===== src/rtl/cdda_play_sequencer.sv =====
// CD-DA play sequencer: arms, unmutes, pauses and drains the I2S repad path, counting frames for sector/EFFK timing.
// Optional LRCLK-loss watchdog enabled by defining CDDA_WATCHDOG_EN.
module cdda_play_sequencer #(
  parameter int ARM_FRAMES    = 4,
  parameter int DRAIN_FRAMES  = 2,
  parameter int SECTOR_FRAMES = 588,
  parameter int EFFK_FRAMES   = 6
`ifdef CDDA_WATCHDOG_EN
  , parameter int WDOG_CYCLES = 1024
`endif
) (
  input  logic       MCLK,
  input  logic       RESET_n,
  input  logic       LRCLK_IN,
  input  logic       cmd_play,
  input  logic       cmd_pause,
  input  logic       cmd_stop,
  input  logic       emph_in,
  output logic       path_en,
  output logic       MUTE,
  output logic       AEMP,
  output logic       playing,
  output logic [9:0] frame_cnt,
  output logic       sector_tick,
  output logic       effk_tick,
  output logic       fault
);

  localparam int AW = $clog2(ARM_FRAMES + 1);
  localparam int DW = $clog2(DRAIN_FRAMES + 1);
  localparam int EW = $clog2(EFFK_FRAMES + 1);

  typedef enum logic [2:0] {IDLE, ARM, PLAY, PAUSE, DRAIN} state_t;

  state_t          state, state_nx;
  logic [AW-1:0]   arm_cnt, arm_nx;
  logic [DW-1:0]   drain_cnt, drain_nx;
  logic [EW-1:0]   effk_cnt, effk_nx;
  logic [9:0]      frame_nx;
  logic            aemp_nx, sector_nx, effk_tick_nx;
  logic            lr_s1, lr_s2, lr_s3, fe;
  logic            do_stop, do_pause, do_play;

  // Coincident commands resolve as stop > pause > play
  assign do_stop  = cmd_stop;
  assign do_pause = cmd_pause & ~cmd_stop;
  assign do_play  = cmd_play & ~cmd_pause & ~cmd_stop;

  always_ff @(posedge MCLK or negedge RESET_n) begin
    if (!RESET_n) begin
      lr_s1 <= 1'b0;
      lr_s2 <= 1'b0;
      lr_s3 <= 1'b0;
      fe    <= 1'b0;
    end else begin
      lr_s1 <= LRCLK_IN;
      lr_s2 <= lr_s1;
      lr_s3 <= lr_s2;
      fe    <= lr_s2 & ~lr_s3;
    end
  end

`ifdef CDDA_WATCHDOG_EN
  localparam int WW = $clog2(WDOG_CYCLES + 1);
  logic [WW-1:0] wdog_cnt, wdog_nx;
  logic          fault_nx;
`endif

  always_comb begin
    state_nx     = state;
    arm_nx       = arm_cnt;
    drain_nx     = drain_cnt;
    effk_nx      = effk_cnt;
    frame_nx     = frame_cnt;
    aemp_nx      = AEMP;
    sector_nx    = 1'b0;
    effk_tick_nx = 1'b0;
    unique case (state)
      IDLE: begin
        if (do_play) begin
          state_nx = ARM;
          arm_nx   = '0;
          frame_nx = '0;
          effk_nx  = '0;
        end
      end
      ARM: begin
        if (do_stop) begin
          state_nx = IDLE;
        end else if (fe) begin
          if (arm_cnt == AW'(ARM_FRAMES - 1)) state_nx = PLAY;
          arm_nx = arm_cnt + 1'b1;
        end
      end
      PLAY: begin
        if (do_stop) begin
          state_nx = DRAIN;
          drain_nx = '0;
        end else if (do_pause) begin
          state_nx = PAUSE;
        end else if (fe) begin
          if (frame_cnt == 10'(SECTOR_FRAMES - 1)) begin
            frame_nx  = '0;
            sector_nx = 1'b1;
            aemp_nx   = emph_in;
          end else begin
            frame_nx = frame_cnt + 10'd1;
          end
          if (effk_cnt == EW'(EFFK_FRAMES - 1)) begin
            effk_nx      = '0;
            effk_tick_nx = 1'b1;
          end else begin
            effk_nx = effk_cnt + 1'b1;
          end
        end
      end
      PAUSE: begin
        if (do_stop) begin
          state_nx = DRAIN;
          drain_nx = '0;
        end else if (do_play) begin
          state_nx = PLAY;
        end
      end
      DRAIN: begin
        if (fe) begin
          if (drain_cnt == DW'(DRAIN_FRAMES - 1)) state_nx = IDLE;
          else drain_nx = drain_cnt + 1'b1;
        end
      end
      default: state_nx = IDLE;
    endcase
`ifdef CDDA_WATCHDOG_EN
    fault_nx = fault;
    wdog_nx  = '0;
    if (state == IDLE && do_play) fault_nx = 1'b0;
    // Frame loss overrides any command in the same cycle
    if (state == ARM || state == PLAY || state == PAUSE) begin
      if (wdog_cnt == WW'(WDOG_CYCLES)) begin
        state_nx = IDLE;
        fault_nx = 1'b1;
      end else if (!fe) begin
        wdog_nx = wdog_cnt + 1'b1;
      end
    end
`endif
    if (state_nx == IDLE) aemp_nx = 1'b0;
  end

  // Outputs are registered from the next state so they move together with it
  always_ff @(posedge MCLK or negedge RESET_n) begin
    if (!RESET_n) begin
      state       <= IDLE;
      arm_cnt     <= '0;
      drain_cnt   <= '0;
      effk_cnt    <= '0;
      frame_cnt   <= '0;
      AEMP        <= 1'b0;
      sector_tick <= 1'b0;
      effk_tick   <= 1'b0;
      path_en     <= 1'b0;
      MUTE        <= 1'b1;
      playing     <= 1'b0;
    end else begin
      state       <= state_nx;
      arm_cnt     <= arm_nx;
      drain_cnt   <= drain_nx;
      effk_cnt    <= effk_nx;
      frame_cnt   <= frame_nx;
      AEMP        <= aemp_nx;
      sector_tick <= sector_nx;
      effk_tick   <= effk_tick_nx;
      path_en     <= (state_nx != IDLE);
      MUTE        <= (state_nx != PLAY);
      playing     <= (state_nx == PLAY);
    end
  end

`ifdef CDDA_WATCHDOG_EN
  always_ff @(posedge MCLK or negedge RESET_n) begin
    if (!RESET_n) begin
      wdog_cnt <= '0;
      fault    <= 1'b0;
    end else begin
      wdog_cnt <= wdog_nx;
      fault    <= fault_nx;
    end
  end
`else
  assign fault = 1'b0;
`endif

endmodule


===== config.mk =====
export PLATFORM = ihp-sg13g2
export DESIGN_NAME = cdda_play_sequencer
export DESIGN_NICKNAME = d
export VERILOG_FILES = /design/src/rtl/cdda_play_sequencer.sv
export SDC_FILE = /design/constraint.sdc
export NUM_CORES = 1
export LEC_CHECK = 0
export BUFFER_PORTS_ARGS = -buffer_cell sg13g2_buf_2
export CAP_MARGIN = 20
export CORE_MARGIN = 20
export CORE_UTILIZATION = 40
export CTS_CLUSTER_DIAMETER = 30
export DETAILED_ROUTE_END_ITERATION = 8
export RECOVER_POWER = 25
export SLEW_MARGIN = 15
export SYNTH_ARGS = -nofsm -noshare
export SYNTH_HDL_FRONTEND = slang
export SYNTH_SLANG_ARGS = --single-unit

===== constraint.sdc =====
create_clock -name MCLK -period 1.5 [get_ports MCLK]
set_input_delay 0 -clock MCLK [delete_from_list [all_inputs] [get_ports MCLK]]
set_output_delay 0 -clock MCLK [all_outputs]
set_load 0.02 [all_outputs]

* Word level (Yosys, flattened, before mapping) *
Cells that the tools add are included.

storage, ports and cells
  bits in registers = 31
  output and inout bits = 17
  latch bits = 0
  memories = 0
  bits in writable memories = 0
  ROM bits = 0
  logic and storage cells = 107

cells by class
  multiply operators = 0
  mux-type cells = 46
  bitwise operators = 7
  shift operators = 0
  reduce and logical (&&, ||, !) cells = 14
  div/mod/pow operators = 0
  magnitude comparators = 0
  eq/ne operators = 21
  $add $sub $neg = 4

operator list
  kind                     number
  $mux W3                  17
  $mux W10                 5
  $pmux W10 S2             1
  $mux W1                  16
  $ne A2 B2 Y1 const B     8
  $pmux W3 S5              1
  $eq A3 B2 Y1 const B     4
  $pmux W3 S2              2
  $reduce_bool A2 Y1       6
  $add A10 B1 Y10 const B  1
  $eq A10 B10 Y1 const B   1
  $reduce_and A5 Y1        2
  $reduce_and A4 Y1        2
  $add A3 B1 Y3 const B    2
  $eq A3 B3 Y1 const B     2
  $logic_not A3 Y1         2
  $mux W2                  3
  $ne A2 B1 Y1 const B     3
  $and A1 B1 Y1            4
  $pmux W2 S2              1
  $eq A3 B1 Y1 const B     1
  $ne A3 B2 Y1 const B     1
  $not A1 Y1               3
  $reduce_bool A3 Y1       1
  other kinds (3)          3

* Longest topological paths before layout *
Gate-level depths: netlist of the first run.

  depth in word-level cells = 9
  gate-level depth with buffers = 7

* Worst setup path before layout of the first run *
No wires, ideal clock.

  kind = reg2reg
  start = register frame_cnt[0]
  end = register frame_cnt[9]
  required time = 1.376 ns
  path slack = 0.318 ns
  cell stages (with the launch flop) = 7
  data arrival time = 1.058 ns
  clock period less this slack = 1.182 ns
  buffers on the path = 1
  cells stage by stage = dfrbpq_1 -> and4_1 -> buf_2 -> and4_1 -> nand3_1 -> or3_1 -> a21oi_1

between the ends
  word-level cells in the longest chain between the ends = 6

ends and longest elaborated chain
  item                                                      RTL line  source
  start: declaration                                        23        output logic [9:0] frame_cnt,
  start signal: assignment                                  169       frame_cnt <= frame_nx;
  $add A10 B1 Y10 / $eq A10 B10 Y1 (equally long branches)  107, 102
  $mux W10 *                                                102       if (frame_cnt == 10'(SECTOR_FRAMES - 1)) begin
  $mux W10 *                                                101       end else if (fe) begin
  $mux W10 *                                                99        end else if (do_pause) begin
  $mux W10 *                                                96        if (do_stop) begin
  $pmux W10 S2 *                                            78        unique case (state)

Every way passes the cells marked *; elsewhere a longest branch is shown, timed or not. The select of a mux whose other input is x is not followed.
A chain may end at the register's enable or synchronous reset.

* Worst setup path after layout of the first run *
  start = register state[2]
  end = register frame_cnt[3]

between the ends
  word-level cells in the longest chain between the ends = 3

ends and longest elaborated chain
  item                                                                        RTL line  source
  start: declaration                                                          35        state_t state, state_nx;
  start signal: assignment                                                    165       state <= state_nx;
  $eq A3 B2 Y1 / $logic_not A3 Y1 (equally long branches)                     78
  $ne A2 B2 Y1 (no source line) / $reduce_bool A2 Y1 (equally long branches)  n/a
  $reduce_and A5 Y1 (no source line)                                          n/a

Several ways; a longest one is shown, not always the timed one.

==> parameters.txt, run 1 <==
Parameter                              Value

CTS
  Clock-pin slew reported for the worst setup and hold paths after clock tree synthesis    0.04 ns
  Clock network latency to the later pin of the worst-skew pair    0.22 ns
  Clock tree from TritonCTS    built
  Number of cells upsized or downsized after cts    0
  Clk buf depth    2
  Number of clock buffers inserted by TritonCTS    9
  Maximum level of the CTS H-tree    3
  Cts hold-fix bufs    2
  Post-CTS Setup Repair Bufs    0
  Root buffer cell    buf_4
  Clock sink total    31

Finish
  Commonest cells after routing, fill and taps aside    31 x dfrbpq_1, 27 x o21ai_1, 21 x buf_2, 14 x nand2_1, 14 x nand3_1
  Core Util, Final    49.6%
  Number of diodes    0
  Most frequent standard cell in the layout excluding fill and tap cells    dfrbpq_1
  Post-layout net count    201
  Fraction of layout instances using a drive strength above 1    16.6%
  Fill cell count    364
  Area growth from synthesis to layout    14.5%

Worst setup path
  Number of cells on the critical path    6
  Highest-delay cell along the critical path    dfrbpq_1
  Largest delay share family, worst path    simple AND/OR/NAND/NOR gates
  Launching element type of the critical path    register
  Cells along the critical path    nand2b_2 -> or4_1 -> and2_1 -> buf_1 -> or3_1 -> a21oi_1
  CP Data Required Time    1.59 ns
  Buffers and inverters on the worst path    1
  Largest stage delay on the critical path    0.24 ns
  Timing startpoint of the critical path    state[2]
  Reg2Reg Depth    6
  Critical path endpoint    frame_cnt[3]
  Setup crit end kind    register
  Beginning of the worst register-to-register path    state[2]
  Worst-case register-to-register setup slack    0.16 ns
  Max Fanout on Critical Path    8
  CP Class    reg2reg
  Worst reg2reg endpoint    frame_cnt[3]
  Signal arrival time at the worst endpoint    1.43 ns

Die
  Number of tapcells    0
  Die area    14800 sq um
  Die span in x    121 um
  Initial Utilization    43.3%
  Die Span Y    121 um
  Total I/O pin count    24
  Site Rows    20
  Core region area    6130 sq um

GRT
  Largest net degree at the start of global routing    9
  GR Util All Layers    4.87%
  Via count of the first global-routing pass    1175
  Total congestion overflow    0
  Antenna violations before repair    0
  Global-route wire length before repair    7.55 mm

STA
  Setup-violating endpoint count in the final report    0
  Setup repair after global routing missed its margin    false
  Worst slew margin    86.8%
  Accumulated negative setup slack    0 ns
  Max-fanout violation count    0
  Final hold violation count    0
  Final number of max-transition violations    0
  Final-layout worst hold slack    0.0473 ns
  Final clock period utilization by the worst path    89.1%
  Setup Skew    0.00238 ns
  Clock period minus worst slack    1.34 ns
  Maximum clock rate    748 MHz
  Worst-Margin Slew    0.331 ns

Detailed routing
  Mean number of vias per cell    6.22
  Violation count after the first detailed-route iteration    66
  TritonRoute pass-1 iters    4
  Remaining routing DRC violations    0
  Aggregate routed wire length    4.59 mm
  ANT nets after route    0
  Via total after detailed routing    1200
  WL per Instance    23.8 um

Synth
  Synthesized cell area    2660 sq um
  Synthesis-stage register bit count    31
  Post-Syn Instances    154
  Synthesized net count    161
  Synthesis Warnings    1
  Share of the synthesized area in the top cell type    57.2%
  Area contributors post-synth    dfrbpq_1 57%, o21ai_1 9.2%, nand3_1 4.8%
  Mean cell area of the mapped netlist    17.2 sq um
  Cell type with the largest total area after synthesis    dfrbpq_1
  Top flip-flop cell by instance count after synthesis    dfrbpq_1
  Sequential area share after synthesis    57.2%
  Number of distinct standard cells referenced by the synthesized netlist    26

Power and ir drop
  PnR Total Power    1.63 mW
  Leakage dissipation    206 nW
  Power per unit of standard cell area    536 nW/um^2
  Worst supply voltage drop on vdd    3.12 mV

Outcome
  Status    finished, final reports clean

Hold path
  HP Start    cmd_pause
  Kind of path behind the tightest hold check    in2reg

Place
  Final weighted congestion in routability-driven placement    0.489
  Port-buffer cells    22
  HPWL after detailed placement    3.49 mm

Job
  Number of max-cap violations    0
-- flip-flops by register name, indices dropped and copies added (netlist names) --
| register | count |
|---|---|
| effk_tick | 1 |
| frame_cnt | 10 |
| arm_cnt | 3 |
| effk_cnt | 3 |
| lr_s2 | 1 |
| AEMP | 1 |
| sector_tick | 1 |
| path_en | 1 |
| MUTE | 1 |
| state | 3 |
| playing | 1 |
| lr_s1 | 1 |
| fe | 1 |
| drain_cnt | 2 |
| lr_s3 | 1 |
-- synth_stat cells, types with 2 or more instances --
cell type   n
nand3b_1    2
dfrbpq_1   31
buf_4       2
and4_1      2
and3_1      2
nor4_1      2
a21oi_1    11
inv_1       8
or3_1       4
a22oi_1     2
nor2b_1     8
nor2_1     10
o21ai_1    27
nand2b_1    3
nand2_1    14
and2_1      2
or4_1       2
nand3_1    14
-- per-stage QoR --
| stage | setup WS, ns | area, sq um | instances |
|---|---|---|---|
| 3_5_place_dp | 0.184 | 2880 | 181 |
| 3_3_place_gp | 0.244 | 2880 | 181 |
| 5_1_grt | 0.0710 | 3040 | 193 |
| 2_1_floorplan | 0.318 | 2660 | 154 |
| 6_report | 0.163 | 3040 | 193 |
| 4_1_cts | 0.158 | 3050 | 193 |
-- logic make-up after synthesis --
group	synth area share (%)
compound gates	13.8
buf+inv	3.35
flops	57.2
mux	0.683
other cells	0.273
simple gates	24.7
-- layout make-up --
class,count,area [sq um],share of cell area [%]
timing repair buffer,33,296,9.72
tie,1,7.26,0.239
clock buffer,9,131,4.29
clock inverter,1,5.44,0.179
inverter,8,43.5,1.43
sequential,31,1520,49.9
multi-input combinational,110,1040,34.2
-- worst min-delay path, cell delays in order --
cell	delay (ns)
buf_2	0.08
nor4_2	0.05
and3_1	0.09
-- per-layer routing --
| metal | vias up | track usage [%] | wire length, um | share of wire [%] |
|---|---|---|---|---|
| Metal4 | 0 | 0 | 55 | 1.2 |
| Metal2 | 544 | 13.0 | 2550 | 55 |
| Metal5 | - | 0 | 0 | 0 |
| Metal1 | 643 | - | - | - |
| Metal3 | 13 | 7.20 | 1990 | 43 |
-- how the worst min path moves through the flow --
| stage | end | slack, ns | cells after the start |
|---|---|---|---|
| 2_1_floorplan | lr_s1 | 0.03 | 0 |
| 3_3_place_gp | lr_s1 | 0.09 | 1 |
| 3_5_place_dp | lr_s1 | 0.09 | 1 |
| 4_1_cts | lr_s2 | 0.01 | 1 |
| 5_1_grt | AEMP | 0.03 | 3 |
| 6_report | sector_tick | 0.05 | 3 |
-- where the power goes --
part / switching, mW / internal (mW)
Combinational: 0.0409 / 0.0297
Sequential: 0.0130 / 1.14
Clock: 0.186 / 0.221
Total: 0.240 / 1.39
No activity file was read; power rests on OpenSTA's default activity.
==> run 2, diff against run 1 <==
Settings changed: CORE_UTILIZATION 40 to 45, PLACE_DENSITY set to 0.67, REMOVE_ABC_BUFFERS set to 1.
==> run 2 against run 1 <==
  * First-iteration DRC count shrank 42%
  * Clock-buffer cell count unchanged
  * Final cell count increased by 0.52%
  * Sequential cell count did not move
  * Highest routed layer is now Metal5
==> parameters.txt, run 2 (synthesis results as in run 1) <==
Parameter                              Value

Outcome
  Status    finished, final reports clean

CTS
  Clock-pin slew reported for the worst setup and hold paths after clock tree synthesis    0.03 ns (about the same)
  Number of cells upsized or downsized after cts    0 (unchanged)
  Clk buf depth    2 (unchanged)
  Number of clock buffers inserted by TritonCTS    9 (unchanged)
  Clock sink total    31 (unchanged)
  Post-CTS Setup Repair Bufs    0 (unchanged)
  Root buffer cell    buf_4
  Clock tree from TritonCTS    built
  Cts hold-fix bufs    3 (+1)
  Clock network latency to the later pin of the worst-skew pair    0.21 ns (about the same)
  Maximum level of the CTS H-tree    3 (unchanged)

Worst setup path
  Highest-delay cell along the critical path    dfrbpq_1
  Cells along the critical path    nand2b_2 -> or4_1 -> and2_1 -> buf_1 -> or3_1 -> a21oi_1
  Largest delay share family, worst path    simple AND/OR/NAND/NOR gates
  Buffers and inverters on the worst path    1 (unchanged)
  Worst-case register-to-register setup slack    0.18 ns (+0.02 ns)
  Launching element type of the critical path    register
  Max Fanout on Critical Path    8 (unchanged)
  Largest stage delay on the critical path    0.24 ns (about the same)
  Setup crit end kind    register
  Signal arrival time at the worst endpoint    1.40 ns (-0.03 ns)
  CP Data Required Time    1.58 ns (about the same)
  CP Class    reg2reg

STA
  Final hold violation count    0 (unchanged)
  Worst slew margin    86.8% (about the same)
  Maximum clock rate    757 MHz (+1.1%)
  Setup Skew    0.00378 ns (+0.00139 ns)
  Max-fanout violation count    0 (unchanged)
  Clock period minus worst slack    1.32 ns (-0.0152 ns)
  Final clock period utilization by the worst path    88.1% (-1.0 points)
  Worst-Margin Slew    0.332 ns (+0.000499 ns)
  Setup-violating endpoint count in the final report    0 (unchanged)
  Final number of max-transition violations    0 (unchanged)
  Setup repair after global routing missed its margin    false
  Accumulated negative setup slack    0 ns (unchanged)

Die
  Die Span Y    117 um (-3.8%)
  Number of tapcells    0 (unchanged)
  Core region area    5480 sq um (-11%)
  Die area    13600 sq um (-7.5%)
  Die span in x    117 um (-3.8%)
  Initial Utilization    48.5% (+5.1 points)
  Site Rows    19 (-5.0%)
  Total I/O pin count    24 (unchanged)

Finish
  Fraction of layout instances using a drive strength above 1    12.4% (-4.2 points)
  Number of diodes    0 (unchanged)
  Register name with the most flops    frame_cnt
  Core Util, Final    55.5% (+5.9 points)
  Post-layout net count    202 (+0.50%)
  Most frequent standard cell in the layout excluding fill and tap cells    dfrbpq_1
  Commonest cells after routing, fill and taps aside    31 x dfrbpq_1, 27 x o21ai_1, 18 x buf_1, 14 x nand2_1, 14 x nand3_1
  Footprint of the multi-input gates    1040 sq um (unchanged)
  Register cell area after layout    1520 sq um (unchanged)
  Area growth from synthesis to layout    14.6% (about the same)
  Fill cell count    323 (-11%)
  Largest register FFs    10 (unchanged)

GRT
  Metal4 global-route usage    0.103% (+0.10 points)
  Most used routing layer in global routing    Metal2
  GR Util All Layers    4.86% (about the same)
  Total congestion overflow    0 (unchanged)
  Via count of the first global-routing pass    1258 (+7.1%)
  Global-route Metal2 utilization    11.4% (-1.6 points)
  Largest net degree at the start of global routing    9 (unchanged)
  Global-route wire length before repair    7.33 mm (-2.9%)
  Metal3 GRT Util    8.31% (+1.1 points)
  Antenna violations before repair    0 (unchanged)

Detailed routing
  Via total after detailed routing    1227 (+2.3%)
  TritonRoute pass-1 iters    4 (unchanged)
  Remaining routing DRC violations    0 (unchanged)
  WL per Instance    22.6 um (-5.0%)
  Aggregate routed wire length    4.38 mm (-4.6%)
  Violation count after the first detailed-route iteration    38 (-42%)
  ANT nets after route    0 (unchanged)
  Mean number of vias per cell    6.32 (+1.7%)

Place
  Port-buffer cells    22 (unchanged)
  HPWL after detailed placement    3.29 mm (-5.5%)
  Final weighted congestion in routability-driven placement    0.492 (+0.49%)

Power and ir drop
  Power per unit of standard cell area    534 nW/um^2 (-0.45%)
  Leakage dissipation    163 nW (-21%)
  Worst supply voltage drop on vdd    3.44 mV (+10%)

Job
  Number of max-cap violations    0 (unchanged)

Hold path
  Kind of path behind the tightest hold check    in2reg
## run 2: cell types whose count changed in the layout (fill, tap and decap cells not counted), sizes merged
| cell | before | now |
|---|---|---|
| dlygate4sd3 | 2 | 3 |
## run 2: per-layer routing
metal	part of all wire (%)	routed length, um
Metal5	0.091	4
Metal4	3.5	155
Metal3	48	2120
Metal2	48	2100
## run 2: worst reg2reg max path, stage delays in order (launching register included)
cell and delay, ns:
dfrbpq_1 0.24, nand2b_2 0.17, or4_1 0.23, and2_1 0.12
buf_1 0.16, or3_1 0.17, a21oi_1 0.09
## run 2: path summary, 6_finish.rpt
check | end | depth (start not counted) | from
worst min-delay path | sector_tick | 3 | cmd_pause
worst min register to register | lr_s2 | 0 | lr_s1
worst max register to register | frame_cnt[6] | 6 | state[2]
min in group asynchronous | frame_cnt[2] | 2 | RESET_n
max in group asynchronous | frame_cnt[5] | 4 | RESET_n
worst max-delay path | frame_cnt[6] | 6 | state[2]
## run 2: per-stage QoR
stage                     setup slack (ns)  cells  cell area [sq um]  hold WS [ns]  power, mW
after floorplan                      0.332    150               2610        0.0322       1.20
after global placement               0.274    181               2880        0.0929       1.23
after detailed placement             0.203    181               2880        0.0912       1.23
after CTS                            0.182    194               3060        0.0446       1.64
after global routing                0.0454    194               3040        0.0376       1.69
final                                0.179    194               3040        0.0516       1.63
## run 2: area by class of cell
cell class                 instances  share of cell area, %
tie                                1                  0.238
inverter                           8                   1.43
clock buffer                       9                   4.29
clock inverter                     1                  0.179
timing repair buffer              34                   9.77
multi-input combinational        110                   34.2
sequential                        31                   49.9
## run 2: power breakdown
group / internal (mW) / switching, mW / total (mW)
clock: 0.221 / 0.180 / 0.401
sequential: 1.14 / 0.0126 / 1.15
combinational: 0.0308 / 0.0402 / 0.0709
==> run 3, diff against run 2 <==
Settings changed: CORE_UTILIZATION 45 to 30, PLACE_DENSITY 0.67 to unset.
==> run 3 against run 2 <==
  * Sequential cell count stayed put
  * Worst setup slack gained 0.021 ns
  * First-iteration DRC count increased by 45%
  * Critical endpoint unchanged
  * Final cell count stayed put
  * Via count fell by 2.9%
  * Hold slack got worse by 0.0034 ns
  * Wire length is 1.3% higher
  * Clock-buffer cell count did not move
  * Total power grew 0.76%
  * Die area grew 32%
  * Combinational power is 0.8% lower
  * Global-route usage fell by 1.2 points
==> parameters.txt, run 3 (synthesis results as in run 1) <==
Parameter                              Value

Detailed routing
  Via total after detailed routing    1191 (-2.9%)
  Aggregate routed wire length    4.44 mm (+1.3%)
  Violation count after the first detailed-route iteration    55 (+45%)
  Mean number of vias per cell    6.14 (-2.9%)
  Remaining routing DRC violations    0 (unchanged)
  TritonRoute pass-1 iters    4 (unchanged)
  WL per Instance    22.9 um (+1.3%)
  ANT nets after route    0 (unchanged)

Worst setup path
  Launching element type of the critical path    register
  CP Class    reg2reg
  CP Data Required Time    1.59 ns (about the same)
  Highest-delay cell along the critical path    dfrbpq_1
  Cells along the critical path    nand2b_2 -> or4_1 -> and2_1 -> buf_1 -> or3_1 -> a21oi_1
  Beginning of the worst register-to-register path    state[2]
  Largest stage delay on the critical path    0.23 ns (about the same)
  Setup crit end kind    register
  Signal arrival time at the worst endpoint    1.39 ns (about the same)
  Max Fanout on Critical Path    8 (unchanged)
  Timing startpoint of the critical path    state[2]

CTS
  Clock-pin slew reported for the worst setup and hold paths after clock tree synthesis    0.04 ns (about the same)
  Clock tree from TritonCTS    built
  Clock sink total    31 (unchanged)
  Maximum level of the CTS H-tree    3 (unchanged)
  Number of clock buffers inserted by TritonCTS    9 (unchanged)
  Root buffer cell    buf_4
  Clock network latency to the later pin of the worst-skew pair    0.22 ns (about the same)
  Post-CTS Setup Repair Bufs    0 (unchanged)
  Clk buf depth    2 (unchanged)

STA
  Worst-Margin Slew    0.332 ns (+0.000287 ns)
  Maximum clock rate    769 MHz (+1.6%)
  Setup repair after global routing missed its margin    false
  Setup-violating endpoint count in the final report    0 (unchanged)
  Max-fanout violation count    0 (unchanged)
  Final clock period utilization by the worst path    86.7% (-1.4 points)
  Setup Skew    0.00545 ns (+0.00167 ns)
  Final hold violation count    0 (unchanged)
  Final number of max-transition violations    0 (unchanged)
  Clock period minus worst slack    1.30 ns (-0.0206 ns)
  Accumulated negative setup slack    0 ns (unchanged)
  PnR worst setup slack    0.199 ns (+0.0206 ns)
  Final-layout worst hold slack    0.0482 ns (-0.00338 ns)
  Worst slew margin    86.8% (about the same)

Finish
  Footprint of the multi-input gates    1040 sq um (unchanged)
  Post-layout net count    202 (unchanged)
  Commonest cells after routing, fill and taps aside    31 x dfrbpq_1, 27 x o21ai_1, 17 x buf_1
  Post-Layout Inst Area    3050 sq um (about the same)
  Most frequent standard cell in the layout excluding fill and tap cells    dfrbpq_1
  Core Util, Final    35.9% (-20 points)
  Number of diodes    0 (unchanged)
  Post-route non-filler standard cell count    194 (unchanged)
  Fill cell count    564 (+75%)
  Register name with the most flops    frame_cnt
  Fraction of layout instances using a drive strength above 1    12.9% (+0.52 points)
  Area growth from synthesis to layout    14.7% (about the same)
  Largest register FFs    10 (unchanged)
  Register cell area after layout    1520 sq um (unchanged)

Job
  Number of max-cap violations    0 (unchanged)

Hold path
  HP Start    emph_in
  Kind of path behind the tightest hold check    in2reg

GRT
  Antenna violations before repair    0 (unchanged)
  Global-route wire length before repair    7.15 mm (-2.5%)
  Total congestion overflow    0 (unchanged)
  Via count of the first global-routing pass    1192 (-5.2%)
  GR Util All Layers    3.70% (-1.2 points)
  Largest net degree at the start of global routing    9 (unchanged)

Die
  Die Span Y    134 um (+15%)
  Die span in x    134 um (+15%)
  Number of tapcells    0 (unchanged)
  Initial Utilization    31.3% (-17 points)
  Core region area    8490 sq um (+55%)
  Total I/O pin count    24 (unchanged)
  Site Rows    24 (+5)
  Die area    18000 sq um (+32%)

Power and ir drop
  Cell internal pwr    1.39 mW (about the same)
  Clock network power share    25.3% (+0.7 points)
  Worst supply voltage drop on vdd    2.08 mV (-39%)
  P_sw    245 uW (+5.3%)
  Sw Share    15.0% (+0.64 points)
  Leakage dissipation    349 nW (+110%)
  Power per unit of standard cell area    538 nW/um^2 (+0.70%)
  Share of power burned in registers    70.4% (-0.6 points)
  Combinational share of power    4.3% (about the same)
  PnR Total Power    1.64 mW (+0.76%)

Place
  Final weighted congestion in routability-driven placement    0.476 (-3.2%)
  Placed inst area    2880 sq um (unchanged)
  Post-placement setup slack    0.217 ns (+0.0143 ns)
  Post-placement cell count    181 (unchanged)
  HPWL after detailed placement    3.32 mm (+0.88%)
  Port-buffer cells    22 (unchanged)

Outcome
  Status    finished, final reports clean
## run 3: cell types whose count changed in the layout (fill, tap and decap cells not counted)
cell   previous run  this run
buf_1            18        17
buf_2            13        14
## run 3: layer usage
| layer | track usage, % | routed length [um] |
|---|---|---|
| Metal2 | 8.82 | 2280 |
| Metal3 | 6.29 | 2100 |
| Metal4 | 0 | 63 |
| Metal5 | 0 | 0 |
## run 3: critical path: cells and delay by family (launching register included)
family                 cells  cell delay, ns
AND/OR/NAND/NOR            4            0.71
AO/OA/AOI/OAI              1            0.08
flip-flops                 1            0.23
buffers and inverters      1            0.15
## run 3: power by group through the flow
stage               Combinational (mW)  Sequential [mW]  Clock (mW)
floorplan                       0.0367             1.16           0
global placement                0.0672             1.17           0
detailed placement              0.0673             1.16           0
CTS                             0.0707             1.15       0.427
global route                    0.0793             1.15       0.465
finish                          0.0703             1.15       0.415
## run 3: final cells by class
cell class,count,area share (%)
repair buffers,34,9.83
tie cells,1,0.238
multi-input cells,110,34.2
clock inverters,1,0.179
inverters,8,1.43
clock buffers,9,4.29
flip-flops and latches,31,49.9
## run 3: worst paths after layout
kind / to / slack, ns / cells after the start
min in group asynchronous: state[0] / 0.43 / 2
worst max-delay path: frame_cnt[6] / 0.20 / 6
worst min-delay path: AEMP / 0.05 / 3
max in group asynchronous: MUTE / 0.60 / 4
worst max register to register: frame_cnt[6] / 0.20 / 6
worst min register to register: lr_s2 / 0.19 / 0
## run 3: what timing repair did
item                      in CTS  in global routing
hold buffers                   2                  1
hold endpoints to repair       3                  4
resized for setup              0                  0
